### src/rtl/clk_div_bank.sv
// clk_div_bank: a bank of independent programmable clock dividers.
// Each channel produces a registered square wave and a one-cycle tick at
// every period start. Ratios are loaded through a shadow register and only
// become active at a period boundary (wrap or sync), so no output glitches.
module clk_div_bank #(
  parameter int CHANNELS    = 4,
  parameter int DIV_WIDTH   = 16,
  parameter int DEFAULT_DIV = 4
) (
  input  logic                 clk_in,
  input  logic                 reset_n,
  input  logic [CHANNELS-1:0]  enable,
  input  logic [CHANNELS-1:0]  div_load,
  input  logic [DIV_WIDTH-1:0] div_value,
  input  logic                 sync,
  output logic [CHANNELS-1:0]  clk_out,
  output logic [CHANNELS-1:0]  tick,
  output logic [CHANNELS-1:0]  div_pending
);

  localparam logic [DIV_WIDTH-1:0] LP_DEF_DIV = DIV_WIDTH'(DEFAULT_DIV);
  localparam logic [DIV_WIDTH-1:0] LP_MIN_DIV = DIV_WIDTH'(2);
  localparam logic [DIV_WIDTH-1:0] LP_ONE     = DIV_WIDTH'(1);

  logic [DIV_WIDTH-1:0] r_cnt    [CHANNELS];
  logic [DIV_WIDTH-1:0] r_active [CHANNELS];
  logic [DIV_WIDTH-1:0] r_shadow [CHANNELS];
  logic [CHANNELS-1:0]  r_clk;
  logic [CHANNELS-1:0]  r_tick;
  logic [CHANNELS-1:0]  r_pend;

  logic [DIV_WIDTH-1:0] w_clamped;
  logic [CHANNELS-1:0]  w_wrap;
  logic [CHANNELS-1:0]  w_rise;
  logic [CHANNELS-1:0]  w_apply;

  // Ratios below 2 cannot form a square wave, so they are forced up to 2.
  always_comb begin
    w_clamped = (div_value < LP_MIN_DIV) ? LP_MIN_DIV : div_value;
  end

  // Per-channel period decode: wrap point, rising point, and the boundary
  // event (enabled wrap or sync) at which a new ratio may take over.
  always_comb begin
    w_wrap  = '0;
    w_rise  = '0;
    w_apply = '0;
    for (int i = 0; i < CHANNELS; i++) begin
      w_wrap[i]  = (r_cnt[i] == (r_active[i] - LP_ONE));
      w_rise[i]  = (r_cnt[i] == ((r_active[i] >> 1) - LP_ONE));
      w_apply[i] = enable[i] & (sync | w_wrap[i]);
    end
  end

  // Counter, output, and ratio-shadow state for every channel.
  always_ff @(posedge clk_in or negedge reset_n) begin
    if (!reset_n) begin
      for (int i = 0; i < CHANNELS; i++) begin
        r_cnt[i]    <= '0;
        r_active[i] <= LP_DEF_DIV;
        r_shadow[i] <= LP_DEF_DIV;
      end
      r_clk  <= '0;
      r_tick <= '0;
      r_pend <= '0;
    end else begin
      for (int i = 0; i < CHANNELS; i++) begin
        if (w_apply[i]) begin
          // Period boundary: restart at phase 0 and switch ratio if one is
          // waiting. A load on this very edge bypasses the shadow.
          r_cnt[i]  <= '0;
          r_clk[i]  <= 1'b0;
          r_tick[i] <= 1'b1;
          if (div_load[i]) begin
            r_active[i] <= w_clamped;
            r_shadow[i] <= w_clamped;
            r_pend[i]   <= 1'b0;
          end else if (r_pend[i]) begin
            r_active[i] <= r_shadow[i];
            r_pend[i]   <= 1'b0;
          end
        end else begin
          r_tick[i] <= 1'b0;
          if (div_load[i]) begin
            r_shadow[i] <= w_clamped;
            r_pend[i]   <= 1'b1;
          end
          if (enable[i]) begin
            r_cnt[i] <= r_cnt[i] + LP_ONE;
            if (w_rise[i]) begin
              r_clk[i] <= 1'b1;
            end
          end
        end
      end
    end
  end

  assign clk_out     = r_clk;
  assign tick        = r_tick;
  assign div_pending = r_pend;

endmodule

### config.mk
export PLATFORM = ihp-sg13g2
export DESIGN_NAME = clk_div_bank
export DESIGN_NICKNAME = d
export VERILOG_FILES = /design/src/rtl/clk_div_bank.sv
export SDC_FILE = /design/constraint.sdc
export NUM_CORES = 1
export LEC_CHECK = 0
export BUFFER_PORTS_ARGS = -buffer_cell sg13g2_buf_2
export CAP_MARGIN = 40
export CORE_ASPECT_RATIO = 0.75
export CORE_UTILIZATION = 55
export CTS_BUF_LIST = sg13g2_buf_4 sg13g2_buf_8
export DETAILED_ROUTE_END_ITERATION = 8
export GPL_ROUTABILITY_DRIVEN = 0
export PLACE_DENSITY = 0.76
export SLEW_MARGIN = 0
export SYNTH_ARGS = -nofsm -noshare
export SYNTH_HDL_FRONTEND = slang
export SYNTH_SLANG_ARGS = --single-unit
### constraint.sdc
create_clock -name clk_in -period 3.95 [get_ports clk_in]
set_input_delay 0.5925 -clock clk_in [delete_from_list [all_inputs] [get_ports clk_in]]
set_output_delay 0.5925 -clock clk_in [all_outputs]
set_load 0.05 [all_outputs]
# After elaboration in Yosys (flattened, before gate mapping)

Cells that the tools add are included.

Flip-flop bits (word level): 204
Word-level logic and storage cells: 115
Output and inout port bits: 12

$add $sub $neg: 12
Mux-type cells: 41
Bitwise operators: 8
Eq/ne operators: 8
Magnitude comparators: 1
Reductions and logical operators: 24

Operators with widths:

| cell                                                         | count |
|---|---|
| two-way mux 16 bit                                           | 17 |
| equality test 16 bit                                         | 8 |
| adder 16 x 1 -> 16 bit (second input constant)               | 4 |
| subtractor 15 x 1 -> 16 bit (second input constant)          | 4 |
| subtractor 16 x 1 -> 16 bit (second input constant)          | 4 |
| nonzero test 2 bit                                           | 16 |
| two-way mux 1 bit                                            | 24 |
| less-than comparator 16 x 2 -> 1 bit (second input constant) | 1 |
| AND reduction 2 bit                                          | 8 |
| bitwise AND 1 bit                                            | 4 |
| OR 1 bit                                                     | 4 |

# Longest topological paths before layout

Gate-level depths: netlist of run 1.

Word-level depth: 6
Depth in mapped cells: 14
Gate-level depth less buffers: 8

# Worst setup path after synthesis of run 1

OpenSTA, ideal clock, no wires.

Path type: in2reg
From: in enable[0]
To: reg r_cnt[63] in the netlist's numbering
Setup slack: 2.024 ns
Arrival: 1.804 ns
Buffers on the path: 1
Cell stages on the path: 9
Data required time: 3.829 ns
Cell sequence: buf_2 -> inv_1 -> nor4_2 -> and4_1 -> nand3_1 -> nor2_1 -> nand4_1 -> xor2_1 -> nor2_1

Word-level cells in the longest chain between the ends: 2
Elaborated cells between the ends (all ways): 3
Those cells by class: mux (1); bitwise (1); reduce/logical (1)

RTL lines:

| item                                                            | RTL line | source |
|---|---|---|
| from (decl)                                                     | 12       | `input logic [CHANNELS-1:0] enable,` |
| bitwise AND 1 bit                                               | 51       | `w_apply[i] = enable[i] & (sync \| w_wrap[i]);` |
| two-way mux 16 bit / nonzero test 2 bit (equally long branches) | -        |  |
| to (signal, indexed assignment)                                 | 89       | `r_cnt[i] <= r_cnt[i] + LP_ONE;` |
| to (decl)                                                       | 25       | `logic [DIV_WIDTH-1:0] r_cnt [CHANNELS];` |

Several ways; a longest one is shown, not always the timed one.
A chain may end at the register's enable or synchronous reset.

# Worst setup path in the final report of run 1

From: reg r_active[1] in the netlist's numbering
To: reg r_active[10] in the netlist's numbering

Word-level cells in the longest chain between the ends: 5

RTL lines:

| item                                 | RTL line | source |
|---|---|---|
| from (decl)                          | 26       | `logic [DIV_WIDTH-1:0] r_active [CHANNELS];` |
| from (signal, indexed assignment)    | 75       | `r_active[i] <= w_clamped;` |
| from (signal, indexed assignment)    | 79       | `r_active[i] <= r_shadow[i];` |
| subtractor 16 x 1 -> 16 bit          | 49       | `w_wrap[i] = (r_cnt[i] == (r_active[i] - LP_ONE));` |
| equality test 16 bit                 | 49       |  |
| OR 1 bit                             | 51       |  |
| bitwise AND 1 bit                    | 51       |  |
| AND reduction 2 bit (no source line) | -        |  |

No other way between the ends.

==> impl_metrics.toml, run 1 <==
[timing]
final_setup_slack_of_the_worst_path_ps = 1520
total_negative_setup_slacks_ps = 0
post-route-min-period_ps = 2430
hold-worst-slack_ps = 297
timing_worst_slew_pin_value_ps = 387
timing.final.hold_violations = 0
number_of_pins_exceeding_their_max_slew_limit_in_the_final_report = 0
number_of_max_fanout_violations_in_the_final_report = 0
achievable_frequency_ghz = 0.412
clock_skew_ps = 10.7
unrepaired_setup_endpoints_after_global_routing = "false"
timing.slew.headroom_pct = 84.6
fin_crit_sh_pct = 61.4
setup_violations = 0

[power]
total_leakage_power_nw = 1230
ir_worst_vdd_mv = 3.64
power.density_cell_area_mw_per_mm2 = 231
total_power_mw = 5.37

[worst_setup_path]
timing.critical_path.cells = "buf_1 > or4_1 > nor2_2 > mux2_1 > a221oi_1 > and4_1 > nor2_2 > nor3_2 > buf_1 > buf_1 > mux2_1"
worst_path_arrival_time_ps = 2580
worst-endpoint-required_ps = 4110
critical_path.max_fanout = 8
worst_r2r_path_depth = 11
slowest_delay_ps = 260
start_to_end_type_of_the_worst_setup_path = "reg -> reg"
crit_path_frequent_cell = "sg13g2_buf_1"
critPathLaunchType = "flop"
timing.critical_path.to_type = "flop"
critical-path-slowest-cell = "sg13g2_or4_1"

[synth]
synth.top_cells.by_area = "sg13g2_dfrbpq_1, sg13g2_mux2_1, sg13g2_xnor2_1"
postSynthRegisterBits = 204
syn_area_per_cell_um2 = 16.9
post_synth_top_area_share_pct = 43.4
yosys_warnings = 1
yosys.cell_count.top_type = "sg13g2_dfrbpq_1"
post_synth_top_flop = "sg13g2_dfrbpq_1"
netlist_top_cells_count = "sg13g2_dfrbpq_1, sg13g2_mux2_1, sg13g2_nor2_1, sg13g2_xnor2_1, sg13g2_o21ai_1"
synth_sequential_area_ratio_pct = 43.4
netlist.top_cell.by_area = "sg13g2_dfrbpq_1"
postSynthNetCount = 1387
synth_cell_types = 36
syn_area_mm2 = 0.0230
post_synth_inst_count = 1360

[floorplanning]
pin_count = 39
fp-row-count = 46
core-area_mm2 = 0.0410
die_w_um = 271
floorplan.tapcells = 0
overall_die_area_mm2 = 0.0576
die_h_um = 212
floorplan.initialDensity_pct = 56.2

[clocking]
worst_setup_hold_path_clk_slew_ps = 30
tritoncts = "built"
cts.root.buffer_cell = "sg13g2_buf_8"
clk_path_buf_depth = 3
post_cts.repair.setup_buffers = 0
clkSinkCount = 204
cts_hold_buf = 0
cts_max_level = 2
tritoncts.num_buffers = 31
cts-resized-gates = 0
clock_latency_ps = 270

[placed_design]
dp_worst_setup_slack_ps = 1570
io_buffer_count = 38
half_perimeter_wire_length_after_detailed_placement_mm = 29.4

[run_status]
run_status = "complete, no violations"

[drt]
ant_nets = 0
detailedRoute.firstPassIterationCount = 4
drc_errors = 0
dr_wl_metal4_um = 850
detail_route.wirelength_mm = 38.5
dr_total_vias = 9313
metal3_wirelength_mm = 18.9
drt-vias-per-instance = 6.73
routedLengthmetal2_mm = 18.8
initialDrtViolationCount = 404
wire_per_inst_um = 27.8

[global_route]
grt_start_max_net_pins = 9
first_global_vias = 9542
grt_pass1_wl_mm = 61.3
number_of_antenna_violations_at_the_first_check_in_global_routing = 0
grt_use_total_pct = 8.69
globalRouteOverflowTotal = 0

[run]
drv_cap = 0

[finish]
layout.nets = 1410
final_core_utilization_pct = 56.8
fill_cells = 2145
area_growth_syn_to_layout_pct = 1.07
num_antenna_cells = 0
drive_gt1_share_pct = 6.65

[hold_path]
holdCritPathClass = "reg -> reg"
timing.hold.worst_path_depth = 2
-- through the flow --
| stage | area, µm² | cells |
|---|---|---|
| 6_report | 23300 | 1384 |
| 5_1_grt | 23300 | 1384 |
| 4_1_cts | 23300 | 1384 |
| 3_5_place_dp | 22500 | 1350 |
| 3_3_place_gp | 22500 | 1350 |
| 2_1_floorplan | 23000 | 1360 |
-- state kept, by name, summed over array words and instances, names as in the netlist --
name	flops
clk_out	4
div_pending	4
r_active	64
r_cnt	64
r_shadow	64
tick	4
-- logic make-up (layout without fill, tap and decap cells) --
| logic type | after synthesis | in the layout | share of synthesized area [%] |
|---|---|---|---|
| compound gates | 182 | 182 | 7.74 |
| simple gates | 478 | 478 | 19.8 |
| flops | 204 | 204 | 43.4 |
| mux | 148 | 148 | 11.7 |
| xor+xnor | 145 | 145 | 9.14 |
| buf+inv | 203 | 227 | 8.30 |
-- power by group --
part,switching (mW),internal (mW)
sequential,0.200,3.08
combinational,0.487,0.469
clock,0.515,0.618
total,1.20,4.16
-- cell type report --
type | count | area [µm²] | area share (%)
Multi-Input combinational cell | 953 | 11100 | 47.8
Sequential cell | 204 | 9990 | 42.9
Timing Repair Buffer | 137 | 1060 | 4.57
Clock buffer | 33 | 778 | 3.34
Inverter | 56 | 305 | 1.31
Clock inverter | 1 | 10.9 | 0.0468
-- critical path: cells and delay by family, from the launching register on --
kind,cells,cell delay [ps]
DFF,1,190
and+or+nand+nor,5,960
muxes,2,400
buffers and inverters,3,580
AOI/OAI and AO/OA,1,170
-- final timing paths --
| path | slack (ps) | end | from |
|---|---|---|---|
| max reg2reg | 1520 | r_active[10]$_DFFE_PN0P_ | r_active[1]$_DFFE_PN0P_ |
| min reg2reg | 300 | clk_out[1]$_DFFE_PN0P_ | clk_out[1]$_DFFE_PN0P_ |
| max in group asynchronous | 2460 | r_shadow[21]$_DFFE_PN0P_ | reset_n |
| min | 300 | clk_out[1]$_DFFE_PN0P_ | clk_out[1]$_DFFE_PN0P_ |
| max | 1520 | r_active[10]$_DFFE_PN0P_ | r_active[1]$_DFFE_PN0P_ |
| min in group asynchronous | 710 | r_cnt[20]$_DFFE_PN0P_ | reset_n |
-- layout by cell type (no fill, tap or decap), types with 38 or more instances in the layout --
cell	netlist	final
sg13g2_dfrbpq_1	204	204
sg13g2_mux2_1	148	148
sg13g2_buf_1	75	99
sg13g2_nor2_1	97	97
sg13g2_xnor2_1	81	81
sg13g2_o21ai_1	79	79
sg13g2_a21oi_1	66	66
sg13g2_xor2_1	64	64
sg13g2_inv_1	56	56
sg13g2_nand2_1	56	56
sg13g2_nor3_1	48	48
sg13g2_nand3_1	39	39
sg13g2_buf_2	30	38
-- metal layers --
layer   GRT usage (%)  vias to the layer above  part of all wire (%)
Metal3           15.5                      164                    49
Metal5              0                        -                     0
Metal1              -                     4853                     -
Metal2           19.5                     4296                    49
Metal4          0.112                        0                   2.2
No activity file was read; power rests on OpenSTA's default activity.
==> run 2: changes to the inputs <==
==> constraint.sdc (replaced) <==
create_clock -name clk_in -period 2.3 [get_ports clk_in]
set_input_delay 0.345 -clock clk_in [delete_from_list [all_inputs] [get_ports clk_in]]
set_output_delay 0.345 -clock clk_in [all_outputs]
set_load 0.05 [all_outputs]
==> run 2 against run 1 <==
Effect of this change: global-route usage about the same; register-to-register slack got worse by 1400 ps; sequential share of layout area down 0.24 points; maximum frequency increased by 13%; core utilization increased by 0.32 points; first-iteration DRC count decreased by 6.2%; largest power group unchanged.
==> impl_metrics.toml, run 2 (synthesized netlist as in run 1, its figures left out) <==
[clocking]
clk_path_buf_depth = 3
clock_latency_ps = 280
post_cts.repair.setup_buffers = 0
cts.root.buffer_cell = "sg13g2_buf_8"
cts_max_level = 2
cts-resized-gates = 0
worst_setup_hold_path_clk_slew_ps = 30
tritoncts.num_buffers = 31
tritoncts = "built"
cts_hold_buf = 0
clkSinkCount = 204

[finish]
fill_cells = 2159
final_std_cells_w_o_fill = 1395
num_antenna_cells = 0
layout_commonest_cell = "sg13g2_dfrbpq_1"
area_growth_syn_to_layout_pct = 1.65
layout.nets = 1421
drive_gt1_share_pct = 7.31
ff_latch_area_mm2 = 0.00999
multiInputGateArea_mm2 = 0.0111
layout.cells.most_common_list = "sg13g2_dfrbpq_1, sg13g2_mux2_1, sg13g2_buf_1"
reg.largest.list = "r_active: 64 flops, r_cnt: 64 flops, r_shadow: 64 flops"

[drt]
detail_route.wirelength_mm = 38.8
drc_errors = 0
routedLengthmetal2_mm = 19.1
detailedRoute.firstPassIterationCount = 4
drt-vias-per-instance = 6.73
initialDrtViolationCount = 379
wire_per_inst_um = 27.8
metal3_wirelength_mm = 19.0
dr_wl_metal4_um = 742
dr_total_vias = 9387
ant_nets = 0

[floorplanning]
die_w_um = 271
floorplan.initialDensity_pct = 56.2
fp-row-count = 46
overall_die_area_mm2 = 0.0576
pin_count = 39
core-area_mm2 = 0.0410
die_h_um = 212
floorplan.tapcells = 0

[timing]
clock_skew_ps = 9.08
setup_violations = 0
total_negative_setup_slacks_ps = 0
unrepaired_setup_endpoints_after_global_routing = "false"
timing_worst_slew_pin_value_ps = 480
number_of_max_fanout_violations_in_the_final_report = 0
timing.final.hold_violations = 0
fin_crit_sh_pct = 93.0
timing.slew.headroom_pct = 80.8
number_of_pins_exceeding_their_max_slew_limit_in_the_final_report = 0
post-route-min-period_ps = 2140
achievable_frequency_ghz = 0.468

[worst_setup_path]
worst_path_arrival_time_ps = 2290
timing.critical_path.to_type = "flop"
worst-endpoint-required_ps = 2450
critical_path.max_fanout = 8
critPathLaunchType = "flop"
start_to_end_type_of_the_worst_setup_path = "reg -> reg"

[global_route]
grt_pass1_wl_mm = 61.3
number_of_antenna_violations_at_the_first_check_in_global_routing = 0
grt_start_max_net_pins = 9
first_global_vias = 9469
groute.layer.metal2.usage_pct = 19.2
globalRoute.busiestLayer = "Metal2"
grt_use_total_pct = 8.67
globalRouteOverflowTotal = 0
gr_layer_usage_metal3_pct = 15.7
groute.layer.metal4.usage_pct = 0.0599

[power]
ir_worst_vdd_mv = 5.93
power.density_cell_area_mw_per_mm2 = 394
total_power_mw = 9.22
total_leakage_power_nw = 1220

[run]
drv_cap = 0

[placed_design]
io_buffer_count = 38
place.detailed.instances = 1361
half_perimeter_wire_length_after_detailed_placement_mm = 29.9

[run_status]
run_status = "complete, no violations"

[hold_path]
holdCritPathClass = "in -> reg"
==> run 2: cell types whose count changed in the layout (fill, tap and decap cells not counted) <==
cell and change:
sg13g2_buf_2 +7, sg13g2_buf_4 +1, sg13g2_buf_8 +2, sg13g2_buf_1 +1
==> run 2: cell type report <==
type / instances / area share [%]
clock inverters: 1 / 0.0465
clock buffers: 33 / 3.33
multi-input cells: 953 / 47.5
repair buffers: 148 / 5.11
flip-flops and latches: 204 / 42.7
inverters: 56 / 1.30
==> run 2: path summary, 6_finish.rpt <==
path,cells past startpoint,slack (ps),from,endpoint
worst max-delay path,9,160,r_active[34]$_DFFE_PN1P_,r_active[46]$_DFFE_PN0P_
worst max register to register,9,160,r_active[34]$_DFFE_PN1P_,r_active[46]$_DFFE_PN0P_
max in group asynchronous,4,1250,reset_n,r_active[43]$_DFFE_PN0P_
worst min register to register,2,300,clk_out[2]$_DFFE_PN0P_,clk_out[2]$_DFFE_PN0P_
worst min-delay path,2,240,enable[1],r_cnt[33]$_DFFE_PN0P_
min in group asynchronous,1,360,reset_n,r_active[62]$_DFFE_PN0P_
==> run 2: through the flow <==
| stage | hold WS [ps] | instance area (µm²) | util (%) | setup slack (ps) |
|---|---|---|---|---|
| 5_1_grt | 208 | 23400 | 57.1 | 24.6 |
| 4_1_cts | 226 | 23400 | 57.1 | 213 |
| 3_5_place_dp | 292 | 22600 | 55.2 | 232 |
| 3_3_place_gp | 285 | 22600 | 55.2 | 285 |
| 2_1_floorplan | 274 | 23000 | - | 413 |
| 6_report | 238 | 23400 | 57.1 | 162 |
==> run 2: power breakdown <==
group	switching [mW]	internal, mW	total (mW)
Combinational	0.848	0.817	1.66
Clock	0.872	1.06	1.93
Sequential	0.335	5.29	5.62
==> run 2: worst max-delay path: stages (launching register included) <==
cell and delay (ps):
sg13g2_dfrbpq_1 280, sg13g2_nand2b_1 250, sg13g2_nor4_1 410, sg13g2_o21ai_1 120
sg13g2_and2_1 110, sg13g2_a21oi_2 120, sg13g2_a21oi_2 100, sg13g2_nor3_2 240
sg13g2_buf_2 220, sg13g2_mux2_1 180
==> run 2: routing by layer <==
| metal | part of all wire, % | vias to the layer above |
|---|---|---|
| Metal1 | - | 4892 |
| Metal2 | 49 | 4308 |
| Metal3 | 49 | 187 |
| Metal4 | 1.9 | 0 |
| Metal5 | 0 | - |
